`src/rtl/fifo_pkg.sv`:
```
// Shared helpers for the programmable FIFO: width functions and the error-flag record.
package fifo_pkg;

  function automatic int ptr_width(input int depth);
    return $clog2(depth) + 1;
  endfunction

  function automatic int cnt_width(input int depth);
    return $clog2(depth + 1);
  endfunction

  typedef struct packed {
    logic overflow;
    logic underflow;
  } err_flags_t;

endpackage

```
`src/rtl/fifo_mem.sv`:
```
// Simple dual-port RAM: synchronous write, asynchronous read.
// Contents are deliberately not reset.
module fifo_mem #(
  parameter int DATA_WIDTH = 8,
  parameter int DEPTH      = 8,
  parameter int ADDR_W     = $clog2(DEPTH)
) (
  input  logic                  i_clk,
  input  logic                  i_we,
  input  logic [ADDR_W-1:0]     i_waddr,
  input  logic [DATA_WIDTH-1:0] i_wdata,
  input  logic [ADDR_W-1:0]     i_raddr,
  output logic [DATA_WIDTH-1:0] o_rdata
);

  logic [DATA_WIDTH-1:0] r_mem [DEPTH];

  always_ff @(posedge i_clk) begin
    if (i_we) begin
      r_mem[i_waddr] <= i_wdata;
    end else begin
      r_mem[i_waddr] <= r_mem[i_waddr];
    end
  end

  assign o_rdata = r_mem[i_raddr];

endmodule

```
`src/rtl/fifo_prog.sv`:
```
// Parametrised synchronous FIFO with occupancy count, programmable thresholds and sticky errors.
// Define FIFO_PROG_FWFT_EN for first-word-fall-through; default is registered read, latency 1.
module fifo_prog
  import fifo_pkg::*;
#(
  parameter int DATA_WIDTH = 8,
  parameter int DEPTH      = 8,
  parameter int AFULL_TH   = 6,
  parameter int AEMPTY_TH  = 2
) (
  input  logic                          i_clk,
  input  logic                          i_rst,
  input  logic                          i_w_en,
  input  logic [DATA_WIDTH-1:0]         i_data_in,
  input  logic                          i_r_en,
  input  logic                          i_flush,
  input  logic                          i_clr_err,
  output logic [DATA_WIDTH-1:0]         o_data_out,
  output logic                          o_rd_valid,
  output logic                          o_full,
  output logic                          o_empty,
  output logic                          o_almost_full,
  output logic                          o_almost_empty,
  output logic [cnt_width(DEPTH)-1:0]   o_count,
  output logic                          o_overflow,
  output logic                          o_underflow
);

  localparam int PTR_W  = ptr_width(DEPTH);
  localparam int ADDR_W = PTR_W - 1;
  localparam int CNT_W  = cnt_width(DEPTH);

  if ((DEPTH < 2) || ((DEPTH & (DEPTH - 1)) != 0)) begin : g_bad_depth
    $error("fifo_prog: DEPTH must be a power of 2 and at least 2");
  end
  if ((AFULL_TH < 1) || (AFULL_TH > DEPTH)) begin : g_bad_afull
    $error("fifo_prog: AFULL_TH must lie in 1..DEPTH");
  end
  if ((AEMPTY_TH < 0) || (AEMPTY_TH > DEPTH - 1)) begin : g_bad_aempty
    $error("fifo_prog: AEMPTY_TH must lie in 0..DEPTH-1");
  end

  logic [PTR_W-1:0]      r_wr_ptr;
  logic [PTR_W-1:0]      r_rd_ptr;
  logic [CNT_W-1:0]      r_count;
  err_flags_t            r_err;

  logic [PTR_W-1:0]      w_wr_ptr_nxt;
  logic [PTR_W-1:0]      w_rd_ptr_nxt;
  logic [CNT_W-1:0]      w_count_nxt;
  err_flags_t            w_err_nxt;
  logic                  w_full;
  logic                  w_empty;
  logic                  w_wr_acc;
  logic                  w_rd_acc;
  logic                  w_wr_rej;
  logic                  w_rd_rej;
  logic [DATA_WIDTH-1:0] w_mem_rdata;

  // Same index with opposite wrap bits means the write pointer is a full lap ahead.
  assign w_empty = (r_wr_ptr == r_rd_ptr);
  assign w_full  = (r_wr_ptr[ADDR_W] != r_rd_ptr[ADDR_W]) &&
                   (r_wr_ptr[ADDR_W-1:0] == r_rd_ptr[ADDR_W-1:0]);

  assign w_wr_acc = i_w_en & ~w_full  & ~i_flush;
  assign w_rd_acc = i_r_en & ~w_empty & ~i_flush;
  assign w_wr_rej = i_w_en &  w_full  & ~i_flush;
  assign w_rd_rej = i_r_en &  w_empty & ~i_flush;

  fifo_mem #(
    .DATA_WIDTH (DATA_WIDTH),
    .DEPTH      (DEPTH),
    .ADDR_W     (ADDR_W)
  ) u_mem (
    .i_clk   (i_clk),
    .i_we    (w_wr_acc),
    .i_waddr (r_wr_ptr[ADDR_W-1:0]),
    .i_wdata (i_data_in),
    .i_raddr (r_rd_ptr[ADDR_W-1:0]),
    .o_rdata (w_mem_rdata)
  );

  always_comb begin
    w_wr_ptr_nxt = r_wr_ptr;
    w_rd_ptr_nxt = r_rd_ptr;
    w_count_nxt  = r_count;
    if (i_flush) begin
      w_wr_ptr_nxt = {PTR_W{1'b0}};
      w_rd_ptr_nxt = {PTR_W{1'b0}};
      w_count_nxt  = {CNT_W{1'b0}};
    end else begin
      if (w_wr_acc) begin
        w_wr_ptr_nxt = r_wr_ptr + PTR_W'(1);
      end else begin
        w_wr_ptr_nxt = r_wr_ptr;
      end
      if (w_rd_acc) begin
        w_rd_ptr_nxt = r_rd_ptr + PTR_W'(1);
      end else begin
        w_rd_ptr_nxt = r_rd_ptr;
      end
      case ({w_wr_acc, w_rd_acc})
        2'b10:   w_count_nxt = r_count + CNT_W'(1);
        2'b01:   w_count_nxt = r_count - CNT_W'(1);
        default: w_count_nxt = r_count;
      endcase
    end
  end

  // A new error event beats a simultaneous clear.
  always_comb begin
    w_err_nxt           = r_err;
    w_err_nxt.overflow  = w_wr_rej | (r_err.overflow  & ~i_clr_err);
    w_err_nxt.underflow = w_rd_rej | (r_err.underflow & ~i_clr_err);
  end

  always_ff @(posedge i_clk or posedge i_rst) begin
    if (i_rst) begin
      r_wr_ptr <= {PTR_W{1'b0}};
      r_rd_ptr <= {PTR_W{1'b0}};
      r_count  <= {CNT_W{1'b0}};
      r_err    <= '{overflow: 1'b0, underflow: 1'b0};
    end else begin
      r_wr_ptr <= w_wr_ptr_nxt;
      r_rd_ptr <= w_rd_ptr_nxt;
      r_count  <= w_count_nxt;
      r_err    <= w_err_nxt;
    end
  end

`ifdef FIFO_PROG_FWFT_EN
  assign o_data_out = w_empty ? {DATA_WIDTH{1'b0}} : w_mem_rdata;
  assign o_rd_valid = ~w_empty;
`else
  logic [DATA_WIDTH-1:0] r_data_out;
  logic                  r_rd_valid;

  always_ff @(posedge i_clk or posedge i_rst) begin
    if (i_rst) begin
      r_data_out <= {DATA_WIDTH{1'b0}};
      r_rd_valid <= 1'b0;
    end else begin
      r_rd_valid <= w_rd_acc;
      if (w_rd_acc) begin
        r_data_out <= w_mem_rdata;
      end else begin
        r_data_out <= r_data_out;
      end
    end
  end

  assign o_data_out = r_data_out;
  assign o_rd_valid = r_rd_valid;
`endif

  assign o_full         = w_full;
  assign o_empty        = w_empty;
  assign o_almost_full  = (r_count >= CNT_W'(AFULL_TH));
  assign o_almost_empty = (r_count <= CNT_W'(AEMPTY_TH));
  assign o_count        = r_count;
  assign o_overflow     = r_err.overflow;
  assign o_underflow    = r_err.underflow;

endmodule

```
`config.mk`:
```
export PLATFORM = asap7
export DESIGN_NAME = fifo_prog
export DESIGN_NICKNAME = d
export VERILOG_FILES = /design/src/rtl/fifo_pkg.sv /design/src/rtl/fifo_mem.sv /design/src/rtl/fifo_prog.sv
export SDC_FILE = /design/constraint.sdc
export NUM_CORES = 1
export LEC_CHECK = 0
export BUFFER_PORTS_ARGS = -buffer_cell BUFx2_ASAP7_75t_R
export CAP_MARGIN = 20
export CORE_ASPECT_RATIO = 0.7
export CORE_MARGIN = 2
export CORE_UTILIZATION = 33
export CORNER = TC
export CTS_CLUSTER_DIAMETER = 40
export DETAILED_ROUTE_END_ITERATION = 10
export PLACE_DENSITY_LB_ADDON = 0.25
export SETUP_SLACK_MARGIN = 50.0
export SLEW_MARGIN = 5
export SYNTH_ARGS = -nofsm -noshare
export SYNTH_HDL_FRONTEND = slang
export SYNTH_HIERARCHICAL = 1
export SYNTH_MINIMUM_KEEP_SIZE = 0
export SYNTH_SLANG_ARGS = --single-unit
```
`constraint.sdc`:
```
# times in ps, capacitances in fF
create_clock -name i_clk -period 440 [get_ports i_clk]
set_clock_uncertainty 20 [all_clocks]
set_input_delay 66 -clock i_clk [delete_from_list [all_inputs] [get_ports i_clk]]
set_output_delay 66 -clock i_clk [all_outputs]
set_load 1 [all_outputs]
```
==> impl_metrics.tcl, run 1 <==
set metrics [dict create \
    outcome "complete, no violations" \
    ir_drop_uv 5010 \
    end_kind "output pin" \
    final_area_um2 69.2 \
    clkPwrFrac_pct 18.1 \
    synth.distinct_cells 33 \
    max_stage_delay_ps 81 \
    p_seq_share_pct 49.2 \
    switching_power_mw 0.221 \
    seq_area_frac_synth_pct 42.8 \
    p_leak_nw 57.8 \
    drc_errors 0 \
    finalSetupViolCount 0 \
    gr-total-overflow 0 \
    placed_cell_area_um2 67.1 \
    finalWirelength_um 1260 \
    synth_warnings 33 \
    p_int_mw 0.495 \
    numCtsBuffers 9 \
    cts_sinks 87 \
    port_buffers 32 \
    clk_pin_slew_ps 25 \
    htree_num_levels 3 \
    drive_gt1_share_pct 31.2 \
    vias 4253 \
    hp-class "in -> reg" \
    cp_top_family "flip-flops" \
    grt_use_total_pct 4.78 \
    max_freq_mhz 2640 \
    crit_slowest_cell "DFFASRHQNx1" \
    crit_chain "XOR2x2 > OR4x1 > BUFx3 > INVx1 > BUFx2" \
    grt_max_degree 33 \
    vias_per_cell 6.76 \
    slew_headroom_pct 34.8 \
    syn-cell-area_um2 64.0 \
    worstHoldPathCells 3 \
    cellPowerDensity_nw_per_um2 10300 \
    final.min_clock_period_ps 379 \
    r2r_slack_ps 67 \
    dp_hpwl_um 898 \
    ios 33 \
    ys_seq_elements 87 \
    comb_power_share_pct 32.7 \
    avgSynthCellArea_um2 0.133 \
    worstMarginPinSlew_ps 209 \
    rr_worst_depth 11 \
    clk-insertion-delay-late_ps 65 \
    area_delta_synth_final_pct 8.18 \
    gp_congestion 0.569 \
    path_max_fanout 10 \
    drt-pass1-iter-count 3 \
    setup_ws_ps 61.4 \
    first_global_vias 3778 \
    critical_path_class "reg -> out" \
    grt_pass1_wl_um 1960 \
    finalSetupTns_ps 0 \
    fin_crit_sh_pct 86.0 \
    final_nets 555 \
    critPathBufInv 3 \
    insertedDiodeCount 0 \
    n_fill_cell 901 \
    rsz0062_at_grt "no" \
    cts_buffer_depth 2 \
    ant_nets 0 \
    core_area_um2 188 \
    cts_root_buf "BUFx4" \
    sw_frac_of_total_pct 30.8 \
    initial_core_util_pct 34.0 \
    dp_slack_ps 61.4 \
    cts_tree "built" \
    die_w_um 20.6 \
    r2r-end "o_count[2]$_DFFE_PP0P_" \
    report.final.slew_viol_count 0 \
    start_kind "flop" \
    cap_viol_max_count 0 \
    hold_end "o_count[1]$_DFFE_PP0P_" \
    die_h_um 15.7 \
    design.die.area_um2 323 \
    worst-endpoint-arrival_ps 293 \
    utilization_pct 36.8 \
    drt_iter0_drc 128 \
    syn_inst 483 \
    hp-start "i_flush" \
    timing.rr.start "r_rd_ptr[0]$_DFFE_PP0P_" \
    wl_per_cell_um 2.00 \
    hold_violations 0 \
    cp.required_ps 354 \
    fp-row-count 42 \
]
logic make-up after synthesis:
kind of cell | count (synthesis) | synth area share, %
AND/OR/NAND/NOR | 153 | 21.6
AO/OA/AOI/OAI | 130 | 20.4
buffers and inverters | 97 | 11.2
flip-flops | 87 | 42.8
XOR/XNOR | 14 | 3.62
adder cells (fa/ha/maj) | 1 | 0.319
other | 1 | 0.0683
through the flow:
stage               hold slack (ps)  total power, mW  cells
finish                         8.79            0.716    629
CTS                           0.912            0.721    623
floorplan                      43.0            0.558    505
global placement               45.5            0.593    607
global route                   4.89            0.744    629
detailed placement             45.3            0.595    607
placed cells by master, fill, tap and decap left out, types with 2 or more instances in the layout:
cell type and count:
OA211x2 35, AND4x1 5, OA21x2 35, BUFx4 9
NAND2x1 59, XNOR2x1 5, XNOR2x2 4, AO32x1 2
DFFASRHQNx1 23, BUFx3 16, TIEHIx1 23, INVx2 6
OR4x1 12, DFFHQNx1 64, BUFx2 37, AO21x1 55
OR3x1 6, BUFx6f 3, INVx1 62, AND3x1 10
NOR2x1 44, AND2x2 10, BUFx4f 2, OR5x1 2
NAND2x2 2, XOR2x2 5
final cells by class:
| type | instances | area [um2] | share of cell area, % |
|---|---|---|---|
| clock inverter | 1 | 0.0729 | 0.105 |
| clock buffer | 15 | 1.44 | 2.08 |
| tie | 23 | 1.01 | 1.45 |
| multi-input combinational | 298 | 29.5 | 42.6 |
| inverter | 69 | 3.16 | 4.57 |
| tap | 84 | 2.45 | 3.54 |
| sequential | 87 | 27.4 | 39.5 |
| timing repair buffer | 52 | 4.24 | 6.13 |
how the worst max path moves through the flow:
| stage | cells past startpoint | slack [ps] | end | startpoint |
|---|---|---|---|---|
| final | 5 | 61 | o_empty | r_rd_ptr[1]$_DFFE_PP0P_ |
| after global routing | 5 | 49 | o_empty | r_rd_ptr[1]$_DFFE_PP0P_ |
| after CTS | 5 | 56 | o_empty | r_rd_ptr[0]$_DFFE_PP0P_ |
| after detailed placement | 10 | 61 | u_mem/r_mem[2][2]$_DFFE_PP_ | r_wr_ptr[2]$_DFFE_PP0P_ |
| after global placement | 10 | 70 | u_mem/r_mem[4][5]$_DFFE_PP_ | r_wr_ptr[0]$_DFFE_PP0P_ |
| after floorplan | 7 | 80 | o_count[1]$_DFFE_PP0P_ | r_rd_ptr[2]$_DFFE_PP0P_ |
what timing repair did:
item / in CTS / in global routing
endpoints found under the hold margin: 0 / 2
resized for setup: 0 / 1
setup buffers: 0 / 5
endpoints found under the setup margin: 0 / 25
hold buffers: 0 / 1
sequential cells by signal, summed over array words and instances, names as in the netlist:
name	cells
o_count	4
o_data_out	8
o_overflow	1
o_rd_valid	1
o_underflow	1
r_rd_ptr	4
r_wr_ptr	4
u_mem/r_mem	64
layer usage:
layer,up-vias,wire [um],global-route usage [%],part of all wire [%]
M1,1661,-,-,-
M2,2330,554,11.7,44
M3,226,550,8.53,44
M4,36,126,2.06,10
M5,0,25,1.11,2.0
M6,0,0,0,0
M7,-,0,0,0
worst reg2reg max path, stage by stage (launching register included):
cell         delay, ps
DFFASRHQNx1         68
BUFx3               28
XNOR2x1             23
AND3x2              36
NAND2x2             17
INVx5               13
OA211x2             39
FAx1                36
INVx1               17
AND3x1              26
OA21x2              21
OR3x1               14
power groups by stage:
| stage | sequential, mW | combinational [mW] | clock (mW) |
|---|---|---|---|
| final | 0.352 | 0.234 | 0.130 |
| after global routing | 0.356 | 0.248 | 0.141 |
| after CTS | 0.354 | 0.234 | 0.133 |
| after detailed placement | 0.363 | 0.233 | 0 |
| after global placement | 0.362 | 0.231 | 0 |
| after floorplan | 0.358 | 0.200 | 0 |
synthesized netlist by cell type:
| library cell | n | area share, % |
|---|---|---|
| DFFHQNx1 | 64 | 29 |
| INVx1 | 63 | 4.3 |
| NAND2x1 | 59 | 8.1 |
| AO21x1 | 55 | 7.5 |
| NOR2x1 | 45 | 6.2 |
| OA211x2 | 35 | 6.4 |
| OA21x2 | 35 | 5.6 |
| DFFASRHQNx1 | 23 | 14 |
| OR4x1 | 12 | 1.9 |
| AND2x2 | 10 | 1.4 |
| AND3x1 | 10 | 1.4 |
| BUFx6f | 9 | 2.1 |
| BUFx12f | 6 | 2.5 |
| BUFx3 | 6 | 0.82 |
| OR3x1 | 6 | 0.82 |
| AND4x1 | 5 | 0.80 |
| BUFx2 | 5 | 0.57 |
| INVx2 | 5 | 0.46 |
| XNOR2x1 | 5 | 1.4 |
| XOR2x2 | 5 | 1.3 |
| XNOR2x2 | 4 | 1.0 |
| AO32x1 | 2 | 0.36 |
| BUFx4f | 2 | 0.36 |
| NAND2x2 | 2 | 0.46 |
| OR5x1 | 2 | 0.36 |
| AND3x2 | 1 | 0.16 |
| AO22x2 | 1 | 0.23 |
| AOI21x1 | 1 | 0.18 |
| FAx1 | 1 | 0.32 |
| INVx5 | 1 | 0.16 |
| OAI21x1 | 1 | 0.18 |
| OR2x2 | 1 | 0.14 |
| TIEHIx1 | 1 | 0.068 |
Power figures use the tool's default switching activity.
==> run 2, diff against run 1 <==
--- a/config.mk
+++ b/config.mk
@@ -5,7 +5,6 @@
 export SDC_FILE = /design/constraint.sdc
 export NUM_CORES = 1
 export LEC_CHECK = 0
-export BUFFER_PORTS_ARGS = -buffer_cell BUFx2_ASAP7_75t_R
 export CAP_MARGIN = 20
 export CORE_ASPECT_RATIO = 0.7
 export CORE_MARGIN = 2
@@ -13,9 +12,9 @@
 export CORNER = TC
 export CTS_CLUSTER_DIAMETER = 40
 export DETAILED_ROUTE_END_ITERATION = 10
+export DONT_BUFFER_PORTS = 1
 export PLACE_DENSITY_LB_ADDON = 0.25
 export SETUP_SLACK_MARGIN = 50.0
-export SLEW_MARGIN = 5
 export SYNTH_ARGS = -nofsm -noshare
 export SYNTH_HDL_FRONTEND = slang
 export SYNTH_HIERARCHICAL = 1
==> constraint.sdc (replaced) <==
# times in ps, capacitances in fF
create_clock -name i_clk -period 405 [get_ports i_clk]
set_clock_uncertainty 20 [all_clocks]
set_input_delay 60.75 -clock i_clk [delete_from_list [all_inputs] [get_ports i_clk]]
set_output_delay 60.75 -clock i_clk [all_outputs]
set_load 1 [all_outputs]
==> run 2 against run 1 <==
Effect of this change: global-route usage down 0.073 points; final cell count down 2.4%; hold slack worse by 2.7 ps.
==> impl_metrics.tcl, run 2 (same netlist as run 1, synthesis figures left out) <==
set metrics [dict create \
    timing.rr.start "r_wr_ptr[1]$_DFFE_PP0P_" \
    wl_per_cell_um 2.05 \
    wl_m2_um 583 \
    grt_max_degree 47 \
    rr_worst_depth 7 \
    finalSetupTns_ps 0 \
    die_w_um 20.6 \
    highest_layer "M5" \
    clk-insertion-delay-late_ps 65 \
    dp_slack_ps 39.6 \
    initial_core_util_pct 34.0 \
    report.final.slew_viol_count 0 \
    setup_ws_ps 45.2 \
    final_nets 540 \
    ff_latch_area_um2 27.4 \
    finalSetupViolCount 0 \
    layout_common_cells "DFFHQNx1, INVx1, NAND2x1" \
    vias_per_cell 6.71 \
    gr-total-overflow 0 \
    drt-pass1-iter-count 2 \
    r2r-end "o_count[2]$_DFFE_PP0P_" \
    cap_viol_max_count 0 \
    cts_root_buf "BUFx4" \
    finalWirelength_um 1260 \
    design.die.area_um2 323 \
    hp-class "in -> async" \
    max_freq_mhz 2780 \
    insertedDiodeCount 0 \
    cts_buffer_depth 2 \
    r2r_slack_ps 45 \
    cts_tree "built" \
    n_fill_cell 902 \
    dp_hpwl_um 848 \
    die_h_um 15.7 \
    whs_ps 6.08 \
    multi_input_area_um2 29.4 \
    port_buffers 0 \
    cp.required_ps 434 \
    start_kind "flop" \
    grt_pass1_wl_um 1920 \
    worstMarginPinSlew_ps 209 \
    fp-row-count 42 \
    slew_headroom_pct 34.5 \
    vias 4119 \
    first_global_vias 3607 \
    drive_gt1_share_pct 29.2 \
    htree_num_levels 3 \
    rsz0062_at_grt "yes" \
    ir_drop_uv 5630 \
    ant_nets 0 \
    wl_m4_um 93 \
    drt_iter0_drc 56 \
    worst-endpoint-arrival_ps 389 \
    drc_errors 0 \
    cellPowerDensity_nw_per_um2 11100 \
    path_max_fanout 5 \
    outcome "complete, no violations" \
    hold_violations 0 \
    clk_pin_slew_ps 25 \
    largest_reg_flops 64 \
    ios 33 \
    numCtsBuffers 9 \
    final.min_clock_period_ps 360 \
    end_kind "flop" \
    gp_congestion 0.552 \
    core_area_um2 188 \
    final_common_cell "DFFHQNx1" \
    p_leak_nw 57.6 \
    critical_path_class "reg -> reg" \
    regMostFlops "u_mem/r_mem" \
    wl_m3_um 545 \
    utilization_pct 36.4 \
    fin_crit_sh_pct 88.9 \
    area_delta_synth_final_pct 6.97 \
    cts_sinks 87 \
    grt_use_total_pct 4.71 \
]
run 2: where the power goes:
group | total [mW] | switching [mW] | internal, mW
logic | 0.240 | 0.111 | 0.129
clock network | 0.141 | 0.0813 | 0.0594
registers | 0.382 | 0.0427 | 0.339
run 2: per-stage QoR:
step | instance area [um2] | std cells | power (mW)
final | 68.5 | 614 | 0.763
after global routing | 68.5 | 614 | 0.792
after CTS | 67.8 | 610 | 0.767
after detailed placement | 64.6 | 574 | 0.620
after global placement | 64.6 | 574 | 0.618
after floorplan | 65.0 | 505 | 0.606
run 2: repair_timing:
action | CTS | global route
gates resized for setup | 4 | 19
cloned | 0 | 1
pin swaps | 2 | 5
endpoints found under the hold margin | 70 | 0
setup buffers | 6 | 3
hold buffers | 14 | 0
setup endpoints to repair | 36 | 67
run 2: worst max-delay path, cell delays in order (launching register included):
cell and delay, ps:
DFFASRHQNx1 83, XOR2x2 40, OR4x1 42, OA211x2 46
FAx1 40, OR3x1 26, AND4x1 30, OR3x1 18
run 2: final cells by class:
type	instances	share of cell area, %
repair buffers	37	5.13
well taps	84	3.58
clock buffers	15	2.09
flip-flops and latches	87	40.0
inverters	69	4.66
multi-input cells	298	43.0
clock inverters	1	0.106
tie cells	23	1.47
run 2: routing by layer:
layer / vias up / GRT usage (%)
M1: 1631 / -
M2: 2276 / 11.6
M3: 178 / 8.18
M4: 34 / 1.95
M5: 0 / 1.34
M6: 0 / 0
M7: - / 0
run 2: worst max path at each step:
stage	from	end	slack (ps)	cells past startpoint
floorplan	r_wr_ptr[2]$_DFFE_PP0P_	u_mem/r_mem[2][5]$_DFFE_PP_	47	11
global placement	r_rd_ptr[0]$_DFFE_PP0P_	o_count[1]$_DFFE_PP0P_	43	6
detailed placement	r_rd_ptr[2]$_DFFE_PP0P_	o_count[1]$_DFFE_PP0P_	40	8
CTS	r_wr_ptr[1]$_DFFE_PP0P_	o_count[2]$_DFFE_PP0P_	47	7
global route	r_wr_ptr[1]$_DFFE_PP0P_	o_count[2]$_DFFE_PP0P_	36	7
finish	r_wr_ptr[1]$_DFFE_PP0P_	o_count[2]$_DFFE_PP0P_	45	7
==> run 3, diff against run 2 <==
--- a/config.mk
+++ b/config.mk
@@ -5,6 +5,7 @@
 export SDC_FILE = /design/constraint.sdc
 export NUM_CORES = 1
 export LEC_CHECK = 0
+export ABC_AREA = 1
 export CAP_MARGIN = 20
 export CORE_ASPECT_RATIO = 0.7
 export CORE_MARGIN = 2
==> run 3 against run 2 <==
Effect of this change: fmax grew 5.1%; critical path depth grew 1; utilization grew 1.3 points; die area grew 4.5%; largest cell class unchanged; sequential share of layout area shrank 3.3 points; total power shrank 2.1%; hold slack gained 0.073 ps; critical endpoint is now u_mem/r_mem[0][6]$_DFFE_PP_.
==> impl_metrics.tcl, run 3 <==
set metrics [dict create \
    end_kind "flop" \
    ant_nets 0 \
    max_stage_delay_ps 77 \
    regMostFlops "u_mem/r_mem" \
    avgSynthCellArea_um2 0.129 \
    htree_num_levels 3 \
    cellPowerDensity_nw_per_um2 10000 \
    cts_sinks 87 \
    area_delta_synth_final_pct 10.2 \
    finalWirelength_um 1380 \
    slew_headroom_pct 33.7 \
    timing.rr.start "r_wr_ptr[0]$_DFFE_PP0P_" \
    path_max_fanout 16 \
    critical_path_depth 8 \
    r2r_slack_ps 63 \
    synth_top_cells_by_count "INVx1, DFFHQNx1, NOR2x1" \
    seq_area_frac_synth_pct 40.4 \
    grt_pass1_wl_um 2070 \
    gp_congestion 0.534 \
    start_kind "flop" \
    synth.distinct_cells 34 \
    sw_frac_of_total_pct 34.4 \
    drt-pass1-iter-count 2 \
    rsz0062_at_grt "no" \
    insertedDiodeCount 0 \
    grt_use_total_pct 4.85 \
    outcome "complete, no violations" \
    die_w_um 21.1 \
    vias_per_cell 6.58 \
    worstMarginPinSlew_ps 212 \
    drt_iter0_drc 102 \
    clk-insertion-delay-late_ps 65 \
    grt_max_degree 32 \
    dp_hpwl_um 924 \
    synth_warnings 33 \
    crit_slowest_cell "DFFASRHQNx1" \
    yosysTopAreaCell "DFFHQNx1" \
    numCtsBuffers 9 \
    report.final.slew_viol_count 0 \
    comb_power_share_pct 35.3 \
    async_flop_share_pct 26.4 \
    initial_core_util_pct 34.2 \
    hold_violations 0 \
    ir_drop_uv 2640 \
    design.die.area_um2 338 \
    switching_power_mw 0.257 \
    critPathBufInv 1 \
    drc_errors 0 \
    startpoint "r_wr_ptr[0]$_DFFE_PP0P_" \
    die_h_um 16.0 \
    final_common_cell "INVx1" \
    largest_reg_flops 64 \
    port_buffers 0 \
    p_seq_share_pct 46.0 \
    critical_path_class "reg -> reg" \
    gr-total-overflow 0 \
    ys_seq_elements 87 \
    first_global_vias 3823 \
    crit_end "u_mem/r_mem[0][6]$_DFFE_PP_" \
    max_freq_mhz 2920 \
    r2r-end "u_mem/r_mem[0][6]$_DFFE_PP_" \
    clkPwrFrac_pct 18.7 \
    vias 4455 \
    fin_crit_sh_pct 84.6 \
    synth.top_cell.area_share_pct 27.6 \
    drive_gt1_share_pct 29.8 \
    ios 33 \
    core_area_um2 198 \
    final_cells 677 \
    p_int_mw 0.490 \
    finalSetupViolCount 0 \
    clk_pin_slew_ps 26 \
    cts_tree "built" \
    finalSetupTns_ps 0 \
    cp.required_ps 447 \
    p_leak_nw 64.6 \
    synthFlopType "DFFHQNx1" \
    synth_most_common_cell "INVx1" \
    cap_viol_max_count 0 \
    fp-row-count 43 \
    final_nets 602 \
    wl_per_cell_um 2.03 \
    final.min_clock_period_ps 342 \
    cts_buffer_depth 2 \
    synthTopCellsByArea "DFFHQNx1, DFFASRHQNx1, NOR2x1" \
    cts_root_buf "BUFx4" \
    utilization_pct 37.7 \
    rr_worst_depth 8 \
    hp-class "in -> async" \
    layout_common_cells "INVx1, DFFHQNx1, NOR2x1" \
    cp_top_family "simple AND/OR/NAND/NOR gates" \
    placed_cells 618 \
    syn-cell-area_um2 67.7 \
    worst-endpoint-arrival_ps 384 \
    crit_chain "XOR2x1 > NOR3x1 > AOI21x1 > INVx2 > NOR2x2 > NAND2x2 > NOR2x1 > AO21x2" \
    syn_inst 526 \
]
run 3: routing by layer:
metal | track usage (%) | vias up | wire length [um]
M6 | 0 | 0 | 0
M4 | 1.56 | 30 | 91
M7 | 0 | - | 0
M3 | 8.76 | 164 | 622
M2 | 12.1 | 2516 | 627
M1 | - | 1745 | -
M5 | 1.27 | 0 | 33
run 3: area by class of cell:
| cell class | instances | area (um2) |
|---|---|---|
| multi-input combinational | 342 | 34.7 |
| tie | 23 | 1.01 |
| clock inverter | 3 | 0.219 |
| fill | 955 | 123 |
| inverter | 75 | 3.44 |
| clock buffer | 12 | 1.22 |
| tap | 86 | 2.51 |
| timing repair buffer | 49 | 4.24 |
| sequential | 87 | 27.4 |
run 3: kinds of logic (layout without fill, tap and decap cells):
group	Yosys count	after routing	share of synthesized area [%]
AOI/OAI and AO/OA	151	151	23.4
DFF	87	87	40.4
adders and majority gates	1	1	0.301
other	1	23	0.0646
and+or+nand+nor	181	181	25.2
buffers and inverters	96	139	8.35
xor gates and xnor gates	9	9	2.20
run 3: worst reg2reg max path: stages, from the launching register on:
cell	delay, ps
DFFASRHQNx1	77
XOR2x1	36
NOR3x1	27
AOI21x1	33
INVx2	20
NOR2x2	25
NAND2x2	51
NOR2x1	23
AO21x2	28
run 3: repair_timing:
item | in CTS | in global routing
setup buffers | 8 | 13
resized for setup | 0 | 0
pin swaps | 1 | 4
setup endpoints to repair | 32 | 32
hold buffers | 16 | 7
hold endpoints to repair | 45 | 18
run 3: power by group through the flow:
| stage | sequential [mW] | combinational (mW) | clock [mW] |
|---|---|---|---|
| 6_report | 0.344 | 0.263 | 0.140 |
| 3_3_place_gp | 0.355 | 0.253 | 0 |
| 2_1_floorplan | 0.351 | 0.233 | 0 |
| 3_5_place_dp | 0.355 | 0.254 | 0 |
| 5_1_grt | 0.347 | 0.280 | 0.152 |
| 4_1_cts | 0.344 | 0.263 | 0.143 |
run 3: worst min-delay path by stage:
stage | end
detailed placement | u_mem/r_mem[6][1]$_DFFE_PP_
global route | o_data_out[2]$_DFFE_PP0P_
floorplan | u_mem/r_mem[6][5]$_DFFE_PP_
global placement | u_mem/r_mem[2][7]$_DFFE_PP_
finish | o_data_out[2]$_DFFE_PP0P_
CTS | u_mem/r_mem[6][0]$_DFFE_PP_
run 3: per-stage QoR:
step / worst slack [ps] / cell area, um2 / hold slack (ps) / total power, mW
global route: 52.4 / 74.7 / 5.50 / 0.779
CTS: 54.3 / 72.9 / 0.00480 / 0.750
floorplan: 50.7 / 68.7 / 43.4 / 0.584
global placement: 37.8 / 69.6 / 44.9 / 0.607
finish: 62.5 / 74.7 / 6.16 / 0.747
detailed placement: 34.4 / 69.6 / 44.8 / 0.609
